File: config.mk
export PLATFORM = ihp-sg13g2
export DESIGN_NAME = if_fetch_stage
export DESIGN_NICKNAME = d
export VERILOG_FILES = /design/src/rtl/if_fetch_stage.sv
export SDC_FILE = /design/constraint.sdc
export NUM_CORES = 1
export LEC_CHECK = 0
export ABC_CLOCK_PERIOD_IN_PS = 12100
export BUFFER_PORTS_ARGS = -buffer_cell sg13g2_buf_4
export CELL_PAD_IN_SITES_DETAIL_PLACEMENT = 0
export CELL_PAD_IN_SITES_GLOBAL_PLACEMENT = 1
export CORE_ASPECT_RATIO = 1.25
export CORE_MARGIN = 22
export CORE_UTILIZATION = 40
export DETAILED_ROUTE_END_ITERATION = 7
export PLACE_DENSITY_LB_ADDON = 0.3
export SLEW_MARGIN = 0
export SYNTH_ARGS = -nofsm -noshare
export SYNTH_HDL_FRONTEND = slang
export SYNTH_SLANG_ARGS = --single-unit
File: constraint.sdc
create_clock -name clk -period 12.1 [get_ports clk]
set_clock_uncertainty 0.15 [all_clocks]
set_input_delay 0 -clock clk [delete_from_list [all_inputs] [get_ports clk]]
set_output_delay 0 -clock clk [all_outputs]
set_load 0.03 [all_outputs]
File: src/rtl/if_fetch_stage.sv
// Instruction-fetch stage: owns the PC, issues one outstanding imem request at a time,
// and presents {pc, pc+4, inst, valid} to the IF/ID register. It parks one response
// during a stall and discards in-flight responses that a redirect has made stale.
module if_fetch_stage #(
  parameter logic [31:0] RESET_PC = 32'h0000_0000,
  parameter logic [31:0] NOP_INST = 32'h0000_0013
) (
  input  logic        clk,
  input  logic        rst,
  input  logic        stall,
  input  logic        redirect,
  input  logic [31:0] redirect_pc,
  output logic        imem_req,
  output logic [31:0] imem_addr,
  input  logic        imem_rvalid,
  input  logic [31:0] imem_rdata,
  output logic [31:0] pc_out,
  output logic [31:0] pc_plus_4_out,
  output logic [31:0] inst_out,
  output logic        inst_valid
);

  // The skid buffer is occupied exactly when the FSM sits in StHold.
  typedef enum logic [1:0] {
    StBoot,
    StReq,
    StDrop,
    StHold
  } state_t;

  state_t      state_q, state_d;
  logic [31:0] pc_q, pc_d;
  logic        req_q, req_d;
  logic [31:0] addr_q, addr_d;
  logic [31:0] out_pc_q, out_pc_d;
  logic [31:0] out_pc4_q, out_pc4_d;
  logic [31:0] out_inst_q, out_inst_d;
  logic        out_valid_q, out_valid_d;
  logic [31:0] skid_pc_q, skid_pc_d;
  logic [31:0] skid_inst_q, skid_inst_d;

  logic [31:0] addr_plus_4;
  assign addr_plus_4 = addr_q + 32'd4;

  // Next-state, PC, request address, skid buffer and presented-output selection.
  always_comb begin
    state_d     = state_q;
    pc_d        = pc_q;
    addr_d      = addr_q;
    out_pc_d    = out_pc_q;
    out_pc4_d   = out_pc4_q;
    out_inst_d  = out_inst_q;
    out_valid_d = out_valid_q;
    skid_pc_d   = skid_pc_q;
    skid_inst_d = skid_inst_q;

    unique case (state_q)
      StBoot: begin
        // Any rvalid seen here is left over from before reset and is ignored.
        state_d = StReq;
        if (redirect) begin
          pc_d   = redirect_pc;
          addr_d = redirect_pc;
        end else begin
          addr_d = pc_q;
        end
      end

      StReq: begin
        if (redirect) begin
          pc_d        = redirect_pc;
          out_inst_d  = NOP_INST;
          out_valid_d = 1'b0;
          if (imem_rvalid) begin
            // Response retired this cycle, so the new target can be requested at once.
            state_d = StReq;
            addr_d  = redirect_pc;
          end else begin
            // Old request is still in flight; keep it stable until it drains.
            state_d = StDrop;
          end
        end else if (imem_rvalid) begin
          pc_d   = addr_plus_4;
          addr_d = addr_plus_4;
          if (stall) begin
            skid_pc_d   = addr_q;
            skid_inst_d = imem_rdata;
            state_d     = StHold;
          end else begin
            out_pc_d    = addr_q;
            out_pc4_d   = addr_plus_4;
            out_inst_d  = imem_rdata;
            out_valid_d = 1'b1;
          end
        end else if (!stall) begin
          // Nothing arrived: present a bubble, keep the last PC visible.
          out_inst_d  = NOP_INST;
          out_valid_d = 1'b0;
        end
      end

      StDrop: begin
        if (redirect) begin
          pc_d        = redirect_pc;
          out_inst_d  = NOP_INST;
          out_valid_d = 1'b0;
          // If the stale response lands in the same cycle, the drain is over too.
          if (imem_rvalid) begin
            state_d = StReq;
            addr_d  = redirect_pc;
          end
        end else if (imem_rvalid) begin
          state_d = StReq;
          addr_d  = pc_q;
        end
      end

      StHold: begin
        if (redirect) begin
          // Leaving StHold flushes the parked response.
          pc_d        = redirect_pc;
          addr_d      = redirect_pc;
          out_inst_d  = NOP_INST;
          out_valid_d = 1'b0;
          state_d     = StReq;
        end else if (!stall) begin
          out_pc_d    = skid_pc_q;
          out_pc4_d   = skid_pc_q + 32'd4;
          out_inst_d  = skid_inst_q;
          out_valid_d = 1'b1;
          addr_d      = pc_q;
          state_d     = StReq;
        end
      end

      default: begin
        state_d = StBoot;
      end
    endcase

    req_d = (state_d == StReq) || (state_d == StDrop);
  end

  // State and datapath registers; reset drops any outstanding request immediately.
  always_ff @(posedge clk or posedge rst) begin
    if (rst) begin
      state_q     <= StBoot;
      pc_q        <= RESET_PC;
      req_q       <= 1'b0;
      addr_q      <= RESET_PC;
      out_pc_q    <= 32'd0;
      out_pc4_q   <= 32'd0;
      out_inst_q  <= NOP_INST;
      out_valid_q <= 1'b0;
      skid_pc_q   <= 32'd0;
      skid_inst_q <= NOP_INST;
    end else begin
      state_q     <= state_d;
      pc_q        <= pc_d;
      req_q       <= req_d;
      addr_q      <= addr_d;
      out_pc_q    <= out_pc_d;
      out_pc4_q   <= out_pc4_d;
      out_inst_q  <= out_inst_d;
      out_valid_q <= out_valid_d;
      skid_pc_q   <= skid_pc_d;
      skid_inst_q <= skid_inst_d;
    end
  end

  assign imem_req      = req_q;
  assign imem_addr     = addr_q;
  assign pc_out        = out_pc_q;
  assign pc_plus_4_out = out_pc4_q;
  assign inst_out      = out_inst_q;
  assign inst_valid    = out_valid_q;

endmodule
File: ihp-sg13g2_excerpts/config.mk
# Excerpt of ihp-sg13g2/config.mk
# The design's config.mk overrides what is set with ?=.
export DONT_USE_CELLS += \
sg13g2_lgcp_1 \
sg13g2_sighold \
sg13g2_slgcp_1 \
sg13g2_dfrbp_2
export MIN_ROUTING_LAYER    ?= Metal2
export MAX_ROUTING_LAYER    ?= Metal5
File: ihp-sg13g2_excerpts/tech.lef
# Excerpt of ihp-sg13g2/lef/sg13g2_tech.lef
LAYER Metal2
  TYPE ROUTING ;
  DIRECTION VERTICAL ;
  PITCH 0.48 ;
  WIDTH 0.20 ;
END Metal2
LAYER Metal3
  TYPE ROUTING ;
  DIRECTION HORIZONTAL ;
  PITCH 0.42 ;
  WIDTH 0.20 ;
END Metal3
LAYER Metal4
  TYPE ROUTING ;
  DIRECTION VERTICAL ;
  PITCH 0.48 ;
  WIDTH 0.20 ;
END Metal4
LAYER Metal5
  TYPE ROUTING ;
  DIRECTION HORIZONTAL ;
  PITCH 0.42 ;
  WIDTH 0.20 ;
END Metal5
# Excerpt of ihp-sg13g2/lef/sg13g2_stdcell.lef
SITE CoreSite
  CLASS CORE ;
  SIZE 0.48 BY 3.78 ;
END CoreSite
File: ihp-sg13g2_excerpts/setRC.tcl
# Excerpt of ihp-sg13g2/setRC.tcl
# Resistance in kohm and capacitance in pF, per um of wire. Final timing uses extracted values instead.
set_layer_rc -layer Metal2 -resistance 2.53519E-03 -capacitance 1.69121E-04
set_layer_rc -layer Metal3 -resistance 1.54329E-03 -capacitance 1.82832E-04
set_layer_rc -layer Metal4 -resistance 6.31424E-04 -capacitance 1.66454E-04
set_layer_rc -layer Metal5 -resistance 6.84051E-04 -capacitance 8.57431E-05
set_wire_rc -signal -resistance 2.07259E-03 -capacitance 1.73072E-04
set_wire_rc -clock -resistance 2.48603E-03 -capacitance 1.44812E-04
File: ihp-sg13g2_excerpts/cells.lib
/* Excerpt of the cell library that the flow read, with its values unchanged. It holds, for a
   selection of cell families, the type with the most instances after synthesis of the first run. It
   also covers part of the worst setup path after layout of the first run. Some of that path's arcs
   have their delay table, with only the index points near the path's slews and loads. Other cells,
   attributes and tables are omitted. */
/* ihp-sg13g2/lib/sg13g2_stdcell_typ_1p20V_25C.lib */
library (sg13g2_stdcell_typ_1p20V_25C) {
  delay_model : table_lookup;
  capacitive_load_unit (1,pf);
  leakage_power_unit : "1pW";
  time_unit : "1ns";
  voltage_unit : "1V";
  input_threshold_pct_fall : 50;
  input_threshold_pct_rise : 50;
  nom_temperature : 25;
  nom_voltage : 1.2;
  output_threshold_pct_fall : 50;
  output_threshold_pct_rise : 50;
  slew_lower_threshold_pct_fall : 20;
  slew_lower_threshold_pct_rise : 20;
  slew_upper_threshold_pct_fall : 80;
  slew_upper_threshold_pct_rise : 80;
  operating_conditions (sg13g2_stdcell_typ_1p20V_25C) {
    process : 1;
    temperature : 25;
    voltage : 1.2;
  }
  lu_table_template (TIMING_DELAY_7x7ds1) {
    variable_1 : input_net_transition;
    variable_2 : total_output_net_capacitance;
  }
  cell (sg13g2_a21oi_1) {
    area : 9.072;
    cell_leakage_power : 114.477;
    pin (Y) {
      direction : "output";
      function : "!((A1*A2)+B1)";
    }
    pin (A1) {
      direction : "input";
      capacitance : 0.00301392;
    }
    pin (A2) {
      direction : "input";
      capacitance : 0.00304949;
    }
    pin (B1) {
      direction : "input";
      capacitance : 0.00287829;
    }
  }
  cell (sg13g2_dfrbpq_1) {
    area : 48.9888;
    cell_leakage_power : 510.516;
    pin (Q) {
      direction : "output";
      function : "IQ";
      timing () {
        related_pin : "CLK";
        timing_sense : non_unate;
        timing_type : rising_edge;
        cell_rise (TIMING_DELAY_7x7ds1) {
          index_1 ("0.0186, 0.0966");
          index_2 ("0.0234, 0.039");
          values ( \
            "0.221556, 0.264872", \
            "0.259702, 0.303134" \
          );
        }
      }
    }
    pin (CLK) {
      direction : "input";
      capacitance : 0.00276968;
    }
    pin (D) {
      direction : "input";
      capacitance : 0.00141962;
    }
    pin (RESET_B) {
      direction : "input";
      capacitance : 0.00508666;
    }
    ff (IQ,IQN) {
      clear : "RESET_B'";
      clocked_on : "CLK";
      next_state : "D";
    }
  }
  cell (sg13g2_nand2_1) {
    area : 7.2576;
    cell_leakage_power : 81.2456;
    pin (Y) {
      direction : "output";
      function : "!(A*B)";
    }
    pin (A) {
      direction : "input";
      capacitance : 0.00288593;
    }
    pin (B) {
      direction : "input";
      capacitance : 0.00297812;
    }
  }
  cell (sg13g2_nand4_1) {
    area : 10.8864;
    pin (Y) {
      direction : "output";
      function : "!(A*B*C*D)";
      timing () {
        related_pin : "C";
        timing_sense : negative_unate;
        timing_type : combinational;
        cell_fall (TIMING_DELAY_7x7ds1) {
          index_1 ("0.0966, 0.174");
          index_2 ("0.039, 0.0648");
          values ( \
            "0.410026, 0.612881", \
            "0.436788, 0.639716" \
          );
        }
      }
    }
    pin (A) {
      direction : "input";
      capacitance : 0.00287103;
    }
    pin (B) {
      direction : "input";
      capacitance : 0.00301034;
    }
    pin (C) {
      direction : "input";
      capacitance : 0.00302907;
    }
    pin (D) {
      direction : "input";
      capacitance : 0.00299934;
    }
  }
  cell (sg13g2_nor2_1) {
    area : 7.2576;
    cell_leakage_power : 82.9235;
    pin (Y) {
      direction : "output";
      function : "!(A+B)";
    }
    pin (A) {
      direction : "input";
      capacitance : 0.00304068;
    }
    pin (B) {
      direction : "input";
      capacitance : 0.00291906;
    }
  }
  cell (sg13g2_nor3_2) {
    area : 16.3296;
    pin (Y) {
      direction : "output";
      function : "!(A+B+C)";
      timing () {
        related_pin : "A";
        timing_sense : negative_unate;
        timing_type : combinational;
        cell_rise (TIMING_DELAY_7x7ds1) {
          index_1 ("0.174, 0.3294, 0.6408");
          index_2 ("0.001, 0.0468, 0.078");
          values ( \
            "0.109775, 0.323608, 0.461461", \
            "0.128533, 0.362803, 0.502901", \
            "0.149125, 0.428172, 0.57874" \
          );
        }
      }
    }
    pin (A) {
      direction : "input";
      capacitance : 0.00575969;
    }
    pin (B) {
      direction : "input";
      capacitance : 0.0057518;
    }
    pin (C) {
      direction : "input";
      capacitance : 0.00557185;
    }
  }
  cell (sg13g2_o21ai_1) {
    area : 9.072;
    cell_leakage_power : 126.64;
    pin (Y) {
      direction : "output";
      function : "!((A1+A2)*B1)";
    }
    pin (A1) {
      direction : "input";
      capacitance : 0.00337155;
    }
    pin (A2) {
      direction : "input";
      capacitance : 0.0033406;
    }
    pin (B1) {
      direction : "input";
      capacitance : 0.00320963;
    }
  }
  cell (sg13g2_xnor2_1) {
    area : 14.5152;
    pin (Y) {
      direction : "output";
      function : "!(A^B)";
      timing () {
        related_pin : "B";
        timing_sense : non_unate;
        timing_type : combinational;
        cell_rise (TIMING_DELAY_7x7ds1) {
          index_1 ("0.174, 0.3294, 0.6408");
          index_2 ("0.001, 0.0234");
          values ( \
            "0.0931871, 0.250497", \
            "0.117208, 0.310498", \
            "0.149833, 0.402467" \
          );
        }
      }
    }
    pin (A) {
      direction : "input";
      capacitance : 0.00562179;
    }
    pin (B) {
      direction : "input";
      capacitance : 0.00508831;
    }
  }
}
---- Yosys cells after proc, flatten, opt, wreduce, memory -nomap -nowiden ----
Cells that the tools add are included.
word-level totals
  register bits ........................... 228
  input bits .............................. 69
operators by class
  add/subtract/negate cells ............... 2
  eq/ne operators ......................... 16
  muxes and demuxes ....................... 46
  bitwise gates (word level) .............. 1
  reduce and logical (&&, ||, !) cells .... 10
operators with widths
  kind                                                  count
  2-to-1 mux 32 bit                                     26
  case mux 32 bit (2 select lines)                      3
  case mux 32 bit (4 select lines)                      1
  case mux 32 bit (3 select lines)                      1
  adder 32 x 3 -> 32 bit (second input constant)        2
  2-to-1 mux 2 bit                                      7
  inequality test 2 bit (second input constant)         6
  inequality test 3 bit (second input constant)         4
  case mux 2 bit (4 select lines)                       1
  AND reduction 4 bit                                   2
  equality test 2 bit (second input constant)           3
  2-to-1 mux 1 bit                                      6
  AND reduction 3 bit                                   2
  AND reduction 6 bit                                   1
  equality test 2 x 1 -> 1 bit (second input constant)  2
  inequality test 4 bit (second input constant)         1
  case mux 1 bit (3 select lines)                       1
  nonzero test 3 bit                                    1
  OR reduction 3 bit                                    1
  logical NOT 2 bit                                     1
  nonzero test 2 bit                                    1
  logical OR 1 bit                                      1
  NOT 1 bit                                             1

---- Depth between registers and ports, before layout ----
Gate-level depths: netlist of the first run.
  depth after elaboration ................. 6
  mapped depth ............................ 11

---- Worst setup path after synthesis of the first run ----
No wires, ideal clock.
  kind .................................... flip-flop to flip-flop
  start point ............................. register addr_q[4], in the netlist imem_addr[4]
  end point ............................... register addr_q[17], in the netlist imem_addr[17]
  setup time .............................. 131 ps
  data arrival time ....................... 1336 ps
  data required time ...................... 11819 ps
  setup slack ............................. 10483 ps
  stages on the path, launching flop included .. 10
  cell sequence ........................... dfrbpq_1 -> buf_2 -> nand4_1 -> buf_4 -> nor3_2 -> buf_4 -> and3_1 -> mux2_1 -> a221oi_1 -> a21oi_1
between the ends
  cells in the longest elaborated chain, start to end .. 4
RTL lines
  what                              line  RTL
  start: declaration                34    logic [31:0] addr_q, addr_d;
  start signal: assignment          161   addr_q <= addr_d;
  adder 32 x 3 -> 32 bit            43    assign addr_plus_4 = addr_q + 32'd4;
  2-to-1 mux 32 bit                 82    end else if (imem_rvalid) begin
  2-to-1 mux 32 bit                 70    if (redirect) begin
  case mux 32 bit (4 select lines)  57    unique case (state_q)
Every way passes these cells. The select of a mux whose other input is x is not followed.
A chain may end at the register's enable or synchronous reset.

---- Worst setup path in the final report of the first run ----
  start point ............................. register addr_q[4], in the netlist imem_addr[4]
  end point ............................... register addr_q[22], in the netlist imem_addr[22]
The elaborated chain is that of the path after synthesis.

---- The excerpt's cells in the synthesized netlist of the first run ----
instances and area
  library cell      count  area of all instances (µm²)
  dfrbpq_1          226    11071.5
  o21ai_1           167    1515.0
  nand2_1           157    1139.4
  a21oi_1           88     798.3
  nor2_1            83     602.4
  xnor2_1           39     566.1
  nand4_1           20     217.7
  nor3_2            3      49.0
  other types (24)  454    5121.7
  all cells         1237   21081.1

---- Worst setup path after layout of the first run, arc by arc ----
With extracted wires. A load is pins plus wire; the timer also models wire resistance, so a delay can differ from the table's value at that load.
start of the path
  kind .................................... flip-flop to flip-flop
  launch clock arrival .................... 0.2870 ns
arc by arc
  library cell  timing arc  edges         input wire delay (ns)  input transition (ns)  output load (pF)  arc delay (ns)
  dfrbpq_1      CLK to Q    rise to rise  0.0000                 0.0244                 0.0378            0.2640
  nand4_1       C to Y      rise to fall  0.0006                 0.1584                 0.0411            0.4472
  nor3_2        A to Y      fall to rise  0.0012                 0.4662                 0.0377            0.3409
  buf_1         A to X      rise to rise  0.0004                 0.3082                 0.0381            0.2386
  buf_1         A to X      rise to rise  0.0013                 0.1615                 0.0267            0.1764
  nand4_1       B to Y      rise to fall  0.0001                 0.1156                 0.0118            0.1916
  xnor2_1       B to Y      fall to rise  0.0001                 0.1813                 0.0195            0.2252
  nor2_1        B to Y      rise to fall  0.0003                 0.2020                 0.0052            0.0773
  nor4_1        C to Y      fall to rise  0.0000                 0.0540                 0.0025            0.1262
end of the path
  data arrival time ....................... 2.3784 ns
  data required time ...................... 12.0970 ns
  setup slack ............................. 9.7187 ns

==> results of run 1 <==
worst max-delay path by stage:
stage	from	to	slack, ns	depth (start not counted)
floorplan	rst	imem_addr[0]$_DFFE_PP0P_	7.92	1
global placement	imem_addr[4]$_DFFE_PP0P_	imem_addr[22]$_DFFE_PP0P_	9.89	8
detailed placement	imem_addr[4]$_DFFE_PP0P_	imem_addr[22]$_DFFE_PP0P_	9.77	8
CTS	imem_addr[4]$_DFFE_PP0P_	imem_addr[22]$_DFFE_PP0P_	9.75	8
global route	imem_addr[4]$_DFFE_PP0P_	imem_addr[22]$_DFFE_PP0P_	9.54	8
finish	imem_addr[4]$_DFFE_PP0P_	imem_addr[22]$_DFFE_PP0P_	9.72	8
flip-flops by register name, summed over array words and instances (netlist names):
name	flops
imem_addr	32
inst_out	32
pc_out	32
pc_q	32
skid_inst_q	32
skid_pc_q	32
pc_plus_4_out	30
state_q	2
imem_req	1
inst_valid	1
cell usage after synthesis (3+ instances only):
master,n
and2_1,30
nor2_1,83
buf_1,70
a21oi_1,88
dfrbpq_1,226
buf_4,7
inv_1,33
nor3_2,3
nand4_1,20
buf_2,37
nor2b_1,10
nand2_1,157
a21o_1,6
o21ai_1,167
nand2b_1,8
nand3_1,38
a22oi_1,58
xnor2_1,39
mux2_1,82
buf_8,5
or2_1,3
xor2_1,17
nor4_1,12
and3_1,3
nor3_1,16
a221oi_1,10
area by class of cell:
cell class	instances	share of cell area (%)
inverter	33	0.671
clock buffer	42	6.38
timing repair buffer	413	19.0
sequential	226	41.4
multi-input combinational	858	32.6
power by group:
group | total [mW] | internal (mW) | switching [mW]
logic | 0.920 | 0.394 | 0.525
registers | 1.57 | 1.39 | 0.179
clock network | 0.677 | 0.450 | 0.226
total | 3.17 | 2.24 | 0.930
worst max-delay path: stages (launching register included):
cell and delay, ns:
dfrbpq_1 0.26, nand4_1 0.45, nor3_2 0.34, buf_1 0.24, buf_1 0.18, nand4_1 0.19
xnor2_1 0.23, nor2_1 0.08, nor4_1 0.13
through the flow:
stage               setup slack [ns]  instances  power [mW]  utilization [%]
global placement                9.89       1458        2.49             46.0
floorplan                       7.92       1237        2.12                -
global route                    9.54       1572        3.32             51.6
finish                          9.72       1572        3.17             51.6
CTS                             9.75       1572        3.19             51.6
detailed placement              9.77       1458        2.49             46.0
cell families (layout without fill, tap and decap cells):
kind of cell / count (synthesis) / in the layout / synth area share (%)
multiplexers: 83 / 83 / 7.15
AO/OA/AOI/OAI: 329 / 329 / 15.0
buffers and inverters: 153 / 488 / 6.11
XOR/XNOR: 56 / 56 / 3.86
flip-flops: 226 / 226 / 52.5
AND/OR/NAND/NOR: 390 / 390 / 15.4
per-layer routing:
metal | vias to the layer above | global-route usage [%] | wire (um)
Metal2 | 4740 | 21.5 | 25800
Metal5 | - | 0 | 8
Metal3 | 241 | 15.3 | 24700
Metal1 | 5134 | - | -
Metal4 | 2 | 0 | 1470
placed cells by master (no fill, tap or decap):
| cell | n |
|---|---|
| nor2b_1 | 10 |
| nand2b_1 | 8 |
| nor4_2 | 2 |
| buf_1 | 143 |
| buf_8 | 9 |
| inv_1 | 33 |
| nand3b_1 | 1 |
| a21o_1 | 6 |
| xor2_1 | 17 |
| or2_1 | 3 |
| a22oi_1 | 58 |
| and2_1 | 30 |
| nor2_1 | 83 |
| nor3_2 | 3 |
| nor4_1 | 12 |
| and3_1 | 3 |
| a21oi_1 | 88 |
| a221oi_1 | 10 |
| o21ai_1 | 167 |
| xnor2_1 | 39 |
| dfrbpq_1 | 226 |
| mux2_1 | 82 |
| nand3_1 | 38 |
| and4_1 | 2 |
| buf_4 | 198 |
| dlygate4sd3_1 | 72 |
| buf_16 | 33 |
| nor3_1 | 16 |
| nor2_2 | 2 |
| mux2_2 | 1 |
| nand2_1 | 157 |
| nand4_1 | 20 |
timing repair:
action                     in CTS  in global routing
setup endpoints to repair       0                  0
hold endpoints to repair      136                  0
hold buffers                   72                  0
resized for setup               0                  0
==> key figures, run 1 <==
Outcome
  • Status: finished clean

Detailed routing
  • DR vias: 10.1k
  • WL final: 51900 um
  • DRC viols: 0
  • Routed WL per cell: 33.0 um
  • DR iter-0 viols: 552
  • Antenna Nets Post-Route: 0
  • DRT Pass-1 Iters: 4
  • Vias/cell: 6.44

Worst setup path
  • R2R Path End: imem_addr[22]$_DFFE_PP0P_
  • Kind of critical path: flop to flop
  • R2R setup slack: 9.72 ns
  • Crit end category: flop
  • Arrival time at the worst endpoint: 2.38 ns
  • Reg2Reg Depth: 8
  • Critical Path RT: 12.10 ns
  • CP startpoint kind: flop
  • Reg2reg start: imem_addr[4]$_DFFE_PP0P_
  • CP Max Fanout: 8

Timing
  • Fin. max-slew vios: 0
  • Worst-Margin Slew: 0.625 ns
  • Final Hold Vio Count: 0
  • Fmax: 0.420 GHz
  • Max-Slew Margin vs Limit: 75.1%
  • Final worst-path cycle share: 19.7%
  • Pins over their fanout limit: 0
  • Min Clock Period, post-route: 2.38 ns
  • Setup TNS: 0 ns
  • Unrepaired setup endpoints after global routing: false
  • Hold Worst Slack: 0.0912 ns
  • # setup viols final: 0

Synth
  • Syn_nets: 1306
  • Synth Flop Type: dfrbpq_1
  • Cell accounting for the most synthesized area: dfrbpq_1
  • Synth top area cells: dfrbpq_1 (53%), o21ai_1 (7.2%), mux2_1 (7.1%)
  • Post-Syn Instances: 1237
  • Top cell type's share of synthesized area: 52.5%
  • Seq cells post-synth: 226
  • Syn Area/Cell: 17.0 um2
  • Register area share after synthesis: 52.5%
  • Synthesis warning total: 1
  • Mapped Area: 21100 um2
  • Synth cell types: 32

Global routing
  • First-pass GRT wire length: 77100 um
  • Vias in the first global route: 10.5k
  • Largest net degree at the start of global routing: 9
  • Total GRT Usage: 9.05%
  • Initial antenna violation count: 0
  • Grt total ovfl: 0

Die
  • # rows: 67
  • Starting density of the core: 40.6%
  • N_taps: 0
  • Ports: 199
  • Die ar.: 75000 um2
  • Die H: 301 um
  • Core outline area: 51900 um2
  • Width of the die: 249 um

Cells and area
  • Storage cell area: 11100 um2
  • Area Growth Syn to Fin: 27.0%
  • Post-layout net count: 1639
  • Multi-input combinational cell area: 8720 um2
  • N_diodes: 0
  • Share of layout cells above drive strength 1: 15.8%
  • Final Cell Area: 26800 um2
  • Fillers: 2934

Min path
  • WHS Path Cells: 3
  • Hold Path End: skid_inst_q[4]$_DFFE_PP1P_
  • HP Class: input pin to flop
  • Worst Min Path Start: imem_rdata[4]

CTS
  • CTS clk-pin slew, worst paths: 0.03 ns
  • CTS Buf Count: 38
  • Post-CTS setup buffer count: 0
  • Max H-tree Level: 3
  • Clock Sinks: 226
  • Maximum clock path buffer count: 3
  • TritonCTS clock tree: done
  • Clock Latency Late Sink: 0.30 ns
  • Root Buffer: buf_8

Pwr
  • Leakage power: 1770 nW
  • Cell Pwr Density: 118 nW/um2
  • VDD IR max: 0.00161 V

Run
  • MaxCap Viol Count: 0

Placed design
  • I/O Buffers: 198
  • Post-DP Area: 23900 um2
  • Detailed-placement wirelength estimate: 41800 um
  • GPL Wtd Cong: 0.524
Note: power is estimated with default switching activity, not from simulation.
==> run 2: changes to the inputs <==
--- a/config.mk
+++ b/config.mk
@@ -5,7 +5,8 @@
 export SDC_FILE = /design/constraint.sdc
 export NUM_CORES = 1
 export LEC_CHECK = 0
-export ABC_CLOCK_PERIOD_IN_PS = 12100
+export ABC_AREA = 1
+export ABC_CLOCK_PERIOD_IN_PS = 2400
 export BUFFER_PORTS_ARGS = -buffer_cell sg13g2_buf_4
 export CELL_PAD_IN_SITES_DETAIL_PLACEMENT = 0
 export CELL_PAD_IN_SITES_GLOBAL_PLACEMENT = 1
==> constraint.sdc (replaced) <==
create_clock -name clk -period 2.4 [get_ports clk]
set_clock_uncertainty 0.15 [all_clocks]
set_input_delay 0 -clock clk [delete_from_list [all_inputs] [get_ports clk]]
set_output_delay 0 -clock clk [all_outputs]
set_load 0.03 [all_outputs]
==> run 2 against run 1 <==
  * The run now ends with hold timing, setup timing unresolved
  * Core utilization increased by 2.8 points
  * Combinational power increased to 4.6 times the previous value
  * Clock power increased to 5.1 times the previous value
  * Via count increased by 1.4%
  * Sequential share of layout area decreased by 0.55 points
  * Cell count increased by 9.2%
  * Critical path type unchanged
  * Sequential cell count unchanged
  * Critical path depth increased by 10
  * Global-route usage about the same
  * Power increased to 4.8 times the previous value
  * Cell area increased by 1.3%
  * Count of clock-buffer cells in the layout unchanged
==> key figures, run 2 <==
Worst setup path
  • CP Max Fanout: 5 (-3)
  • Crit path from: imem_addr[3]$_DFFE_PP0P_
  • Crit end category: flop
  • Reg2reg start: imem_addr[3]$_DFFE_PP0P_
  • Kind of critical path: flop to flop
  • Critical Path RT: 2.43 ns (-9.67 ns)
  • CP startpoint kind: flop
  • Arrival time at the worst endpoint: 2.60 ns (+0.22 ns)

Detailed routing
  • DRC viols: 0 (unchanged)
  • Routed WL per cell: 29.0 um (-12%)
  • Metal4 wire len: 929 um (-37%)
  • DR top layer: Metal4
  • Antenna Nets Post-Route: 0 (unchanged)
  • WL final: 49800 um (-4.1%)
  • Wire length on Metal2: 26700 um (+3.5%)
  • WL Metal3: 22100 um (-10%)
  • DRT Pass-1 Iters: 4 (unchanged)
  • DR vias: 10.3k (+1.4%)
  • Vias/cell: 5.98 (-7.1%)
  • DR iter-0 viols: 463 (-16%)

Placed design
  • I/O Buffers: 198 (unchanged)
  • Placed cells: 1574 (+8.0%)
  • GPL Wtd Cong: 0.517 (-1.2%)
  • Detailed-placement wirelength estimate: 38800 um (-7.1%)

Timing
  • # setup viols final: 19 (+19)
  • Min Clock Period, post-route: 2.57 ns (+0.187 ns)
  • Final worst-path cycle share: 107% (+87 points)
  • Worst-Margin Slew: 0.409 ns (-0.216 ns)
  • Worst setup margin: -0.169 ns (-9.89 ns)
  • Hold Worst Slack: -0.00502 ns (-0.0962 ns)
  • Final Hold Vio Count: 4 (+4)
  • Fmax: 0.389 GHz (-7.3%)
  • Pins over their fanout limit: 0 (unchanged)
  • Unrepaired setup endpoints after global routing: true
  • Max-Slew Margin vs Limit: 83.7% (+8.6 points)
  • Fin. max-slew vios: 0 (unchanged)

CTS
  • Max H-tree Level: 3 (unchanged)
  • Maximum clock path buffer count: 3 (unchanged)
  • CTS Buf Count: 38 (unchanged)
  • Clock Latency Late Sink: 0.30 ns (about the same)
  • CTS clk-pin slew, worst paths: 0.03 ns (about the same)
  • TritonCTS clock tree: done
  • Root Buffer: buf_8
  • Clock Sinks: 226 (unchanged)

Synth
  • Cell accounting for the most synthesized area: dfrbpq_1
  • Mapped Area: 20100 um2 (-4.5%)
  • Register area share after synthesis: 55.0% (+2.5 points)
  • Seq cells post-synth: 226 (unchanged)
  • Syn_nets: 1322 (+1.2%)
  • Post-Syn Instances: 1253 (+1.3%)
  • Synthesis warning total: 1 (unchanged)
  • Synth Flop Type: dfrbpq_1
  • Top cell type's share of synthesized area: 55.0% (+2.5 points)
  • Synth top area cells: dfrbpq_1 (55%), nand2_1 (6.9%), o21ai_1 (6.2%)
  • Post-synth top cells: dfrbpq_1 (226), nand2_1 (192), o21ai_1 (137)
  • Top-count cell post-synth: dfrbpq_1
  • Syn Area/Cell: 16.1 um2 (-5.8%)
  • Synth cell types: 27 (-16%)

Global routing
  • Total GRT Usage: 9.07% (+0.029 points)
  • Vias in the first global route: 10.7k (+2.2%)
  • Largest net degree at the start of global routing: 9 (unchanged)
  • First-pass GRT wire length: 75500 um (-2.1%)
  • Grt total ovfl: 0 (unchanged)
  • Initial antenna violation count: 0 (unchanged)

Die
  • # rows: 66 (-1.5%)
  • Core outline area: 49900 um2 (-3.8%)
  • N_taps: 0 (unchanged)
  • Die ar.: 72100 um2 (-3.8%)
  • Starting density of the core: 40.3% (-0.31 points)
  • Ports: 199 (unchanged)
  • Die H: 295 um (-2.0%)
  • Width of the die: 245 um (-1.9%)

Cells and area
  • N_diodes: 0 (unchanged)
  • Share of layout cells above drive strength 1: 18.3% (+2.5 points)
  • Most frequent cells in the layout: dfrbpq_1 (226), buf_1 (214), buf_4 (200)
  • Post-layout net count: 1784 (+8.8%)
  • Fillers: 2802 (-4.5%)
  • Commonest non-fill, non-tap cell in the layout: dfrbpq_1
  • Non-filler cells in the finished layout: 1717 (+9.2%)
  • Area Growth Syn to Fin: 34.8%

Min path
  • HP Class: input pin to asynchronous set/reset pin

Outcome
  • Violated checks: hold timing, setup timing
  • Status: finished with violations

Pwr
  • VDD IR max: 0.0103 V (+540%)
  • Leakage power: 1620 nW (-8.5%)
  • Cell Pwr Density: 562 nW/um2 (+370%)
  • Power consumption: 15.2 mW (+380%)

Run
  • MaxCap Viol Count: 0 (unchanged)
[run 2: cell count changes after synthesis, moves of 20 or more]
| cell | change |
|---|---|
| inv_1 | +75 |
| nor2_1 | +51 |
| a21oi_1 | +40 |
| mux2_1 | -39 |
| buf_2 | -36 |
| nand2_1 | +35 |
| o21ai_1 | -30 |
| and2_1 | -28 |
| xnor2_1 | -23 |
| a22oi_1 | +20 |
[run 2: cell families (layout without fill, tap and decap cells)]
group                     count (synthesis)  in the layout  share of synthesized area, %
xor gates and xnor gates                 22             22                          1.59
buffers and inverters                   192            656                          6.19
AOI/OAI and AO/OA                       359            359                          17.2
and+or+nand+nor                         411            411                          16.1
DFF                                     226            226                          55.0
muxes                                    43             43                          3.88
[run 2: where the power goes]
group	total (mW)	switching (mW)	internal [mW]
clock	3.42	1.15	2.27
combinational	4.23	2.46	1.77
sequential	7.59	0.656	6.94
total	15.2	4.26	11.0
[run 2: area by class of cell]
class	instances	area (um2)	share of cell area, %
inverter	108	591	2.18
sequential	226	11100	40.8
timing repair buffer	506	5810	21.4
clock buffer	42	1710	6.30
multi-input combinational	835	7950	29.3
[run 2: final timing paths]
check	depth (start not counted)	slack (ns)	end
setup / recovery	18	-0.17	imem_addr[29]$_DFFE_PP0P_
hold / removal	3	-0.005	imem_addr[6]$_DFFE_PP0P_
setup reg to reg	18	-0.17	imem_addr[29]$_DFFE_PP0P_
hold reg to reg	2	0.14	inst_out[0]$_DFFE_PP1P_
max in group asynchronous	6	1.36	pc_plus_4_out[19]$_DFFE_PP0P_
min in group clk	3	0.09	skid_inst_q[0]$_DFFE_PP1P_
[run 2: stage by stage]
step / TNS, ns / setup WS (ns) / util, % / instance area, um2
global route: -8.77 / -0.438 / 54.3 / 27100
floorplan: -8.02 / -0.486 / - / 20100
finish: -1.88 / -0.169 / 54.3 / 27100
global placement: -0.190 / -0.0625 / 47.9 / 23900
detailed placement: -1.49 / -0.151 / 47.9 / 23900
CTS: -1.72 / -0.141 / 54.3 / 27100
[run 2: worst max-delay path: stages, from the launching register on]
cell	delay, ns
dfrbpq_1	0.18
nand3_1	0.12
nor3_2	0.12
nand4_1	0.13
buf_2	0.10
nor3_2	0.09
nand4_1	0.17
nor3_2	0.15
nand4_1	0.18
nor3_2	0.12
nand4_1	0.18
nor3_2	0.13
buf_8	0.11
nand3_1	0.09
nand2_2	0.05
nand3_1	0.16
a21oi_1	0.11
nand2_1	0.06
nand2_1	0.03
[run 2: per-layer routing]
layer / GRT usage, % / up-vias
Metal5: 0 / -
Metal4: 0.109 / 0
Metal3: 14.2 / 148
Metal2: 22.9 / 4760
Metal1: - / 5354
[run 2: timing repair]
action                     in CTS  in global routing
setup endpoints to repair      17                 49
hold buffers                   68                  0
pin swaps                      13                 12
gates resized for setup        27                 16
setup buffers                  38                 11
hold endpoints to repair      132                  0
==> run 3: changes to the inputs <==
--- a/config.mk
+++ b/config.mk
@@ -8,7 +8,7 @@
 export ABC_AREA = 1
 export ABC_CLOCK_PERIOD_IN_PS = 2400
 export BUFFER_PORTS_ARGS = -buffer_cell sg13g2_buf_4
-export CELL_PAD_IN_SITES_DETAIL_PLACEMENT = 0
+export CELL_PAD_IN_SITES_DETAIL_PLACEMENT = 1
 export CELL_PAD_IN_SITES_GLOBAL_PLACEMENT = 1
 export CORE_ASPECT_RATIO = 1.25
 export CORE_MARGIN = 22
==> run 3 against run 2 <==
  * The run ends with setup timing unresolved
  * Power is 1.8% higher
  * Register-to-register slack worse by 0.22 ns
  * Cell area is 1.3% higher
  * Sequential share of layout area is 0.53 points lower
  * Worst hold slack better by 0.0076 ns
  * Clock power hardly changed
  * Global-route usage is 0.99 points higher
  * Count of clock-buffer cells in the layout stayed put
  * Non-clock buffer count is 36 higher
==> key figures, run 3 (synthesis results as in run 2) <==
CTS
  • Root Buffer: buf_8
  • TritonCTS clock tree: done
  • Max H-tree Level: 3 (unchanged)
  • Clock Latency Late Sink: 0.30 ns (about the same)
  • CTS Buf Count: 38 (unchanged)
  • CTS clk-pin slew, worst paths: 0.03 ns (about the same)
  • Maximum clock path buffer count: 3 (unchanged)
  • Clock Sinks: 226 (unchanged)

Die
  • Ports: 199 (unchanged)
  • Core outline area: 49900 um2 (unchanged)
  • Die ar.: 72100 um2 (unchanged)
  • Die H: 295 um (unchanged)
  • N_taps: 0 (unchanged)
  • Width of the die: 245 um (unchanged)
  • # rows: 66 (unchanged)
  • Starting density of the core: 40.3% (unchanged)

Cells and area
  • Area Growth Syn to Fin: 36.6%
  • N_diodes: 0 (unchanged)
  • Multi-input combinational cell area: 8000 um2 (+0.66%)
  • Storage cell area: 11100 um2 (unchanged)
  • Post-layout net count: 1820 (+2.0%)
  • Commonest non-fill, non-tap cell in the layout: buf_1
  • Fillers: 3280 (+17%)
  • Final Cell Area: 27500 um2 (+1.3%)
  • Share of layout cells above drive strength 1: 18.8% (+0.54 points)
  • Most frequent cells in the layout: buf_1 (246), dfrbpq_1 (226), buf_4 (200)

Worst setup path
  • CP Max Fanout: 6 (+1)
  • Arrival time at the worst endpoint: 2.82 ns (+0.22 ns)
  • Crit path from: imem_addr[4]$_DFFE_PP0P_
  • Reg2reg start: imem_addr[4]$_DFFE_PP0P_
  • CP startpoint kind: flop
  • Kind of critical path: flop to flop
  • Critical Path RT: 2.42 ns (about the same)
  • Crit end category: flop

Timing
  • Final worst-path cycle share: 116% (+9.3 points)
  • Unrepaired setup endpoints after global routing: true
  • Final Hold Vio Count: 0 (-4)
  • Fin. max-slew vios: 0 (unchanged)
  • Pins over their fanout limit: 0 (unchanged)
  • Worst-Margin Slew: 0.426 ns (+0.0168 ns)
  • Setup TNS: -10.67 ns (-8.79 ns)
  • Max-Slew Margin vs Limit: 83.0% (-0.67 points)
  • Worst setup margin: -0.392 ns (-0.223 ns)
  • # setup viols final: 40 (+21)
  • Fmax: 0.358 GHz (-8.0%)
  • Min Clock Period, post-route: 2.79 ns (+0.223 ns)

Pwr
  • VDD IR max: 0.0168 V (+63%)
  • Leakage power: 1440 nW (-11%)
  • Cell Pwr Density: 565 nW/um2 (+0.52%)

Placed design
  • Detailed-placement wirelength estimate: 41300 um (+6.4%)
  • GPL Wtd Cong: 0.517 (unchanged)
  • I/O Buffers: 198 (unchanged)
  • Post-DP Area: 23900 um2 (unchanged)

Detailed routing
  • DR vias: 10.9k (+5.8%)
  • DR iter-0 viols: 645 (+39%)
  • WL Metal3: 23100 um (+4.3%)
  • WL final: 56200 um (+13%)
  • DRT Pass-1 Iters: 5 (+1)
  • Vias/cell: 6.19 (+3.6%)
  • Wire length on Metal2: 31400 um (+18%)
  • Antenna Nets Post-Route: 0 (unchanged)
  • Routed WL per cell: 32.1 um (+11%)
  • Metal4 wire len: 1700 um (+83%)
  • DRC viols: 0 (unchanged)

Global routing
  • Vias in the first global route: 11.3k (+5.2%)
  • Largest net degree at the start of global routing: 9 (unchanged)
  • Grt total ovfl: 0 (unchanged)
  • Initial antenna violation count: 0 (unchanged)
  • First-pass GRT wire length: 83700 um (+11%)
  • Total GRT Usage: 10.1% (+0.99 points)

Outcome
  • Violated checks: setup timing
  • Status: finished with violations

Min path
  • HP Class: input pin to asynchronous set/reset pin

Run
  • MaxCap Viol Count: 0 (unchanged)
## run 3: layout make-up
| type | instances | share of cell area (%) |
|---|---|---|
| Clock buffer | 42 | 6.22 |
| Inverter | 108 | 2.17 |
| Multi-Input combinational cell | 835 | 29.1 |
| Sequential cell | 226 | 40.3 |
| Timing Repair Buffer | 542 | 22.2 |
## run 3: where the power goes
part	switching [mW]	internal [mW]	total, mW
Sequential	0.683	6.94	7.62
Clock	1.17	2.27	3.44
Combinational	2.62	1.85	4.47
Total	4.47	11.1	15.5
## run 3: layer usage
| layer | vias to the layer above | part of all wire [%] | global-route usage, % |
|---|---|---|---|
| Metal1 | 5427 | - | - |
| Metal2 | 5202 | 56 | 26.9 |
| Metal3 | 227 | 41 | 14.6 |
| Metal4 | 2 | 3.0 | 0.0669 |
| Metal5 | - | 0.036 | 0 |
## run 3: worst max-delay path, stage by stage, from the launching register on
cell      delay (ns)
dfrbpq_1        0.18
nand3_1         0.13
nor3_2          0.15
nand4_1         0.20
nor3_2          0.14
nand4_1         0.18
nor3_2          0.17
nand4_1         0.24
nor3_2          0.16
nand4_1         0.12
buf_2           0.12
nor3_2          0.11
buf_8           0.11
buf_1           0.08
nand4_1         0.13
buf_1           0.11
nand3_1         0.05
nand2_1         0.06
nand2_1         0.04
nand2_1         0.04
## run 3: timing repair
action,CTS,global route
hold endpoints to repair,132,0
setup buffers,54,44
endpoints found under the setup margin,21,51
pin swaps,17,27
gates resized for setup,20,40
hold buffers,68,0
## run 3: worst paths after layout
kind                       cells after the start  slack (ns)                             to
hold reg to reg                                2        0.14         inst_valid$_DFFE_PP0P_
min in group clk                               3        0.09     skid_inst_q[1]$_DFFE_PP1P_
setup / recovery                              19       -0.39  pc_plus_4_out[31]$_DFFE_PP0P_
max in group asynchronous                      6        1.36  pc_plus_4_out[19]$_DFFE_PP0P_
hold / removal                                 3       0.003       imem_addr[5]$_DFFE_PP0P_
setup reg to reg                              19       -0.39  pc_plus_4_out[31]$_DFFE_PP0P_
## run 3: per-stage QoR
stage / utilization (%) / setup slack, ns / total power, mW / cells / hold slack [ns]
after detailed placement: 47.9 / -0.209 / 11.8 / 1574 / 0.0132
after global placement: 47.9 / -0.0625 / 11.7 / 1574 / 0.00769
after floorplan: - / -0.486 / 9.88 / 1253 / -0.0779
after CTS: 54.4 / -0.203 / 15.4 / 1738 / 0.00660
after global routing: 55.0 / -0.591 / 16.2 / 1753 / 0.0105
final: 55.0 / -0.392 / 15.5 / 1753 / 0.00257
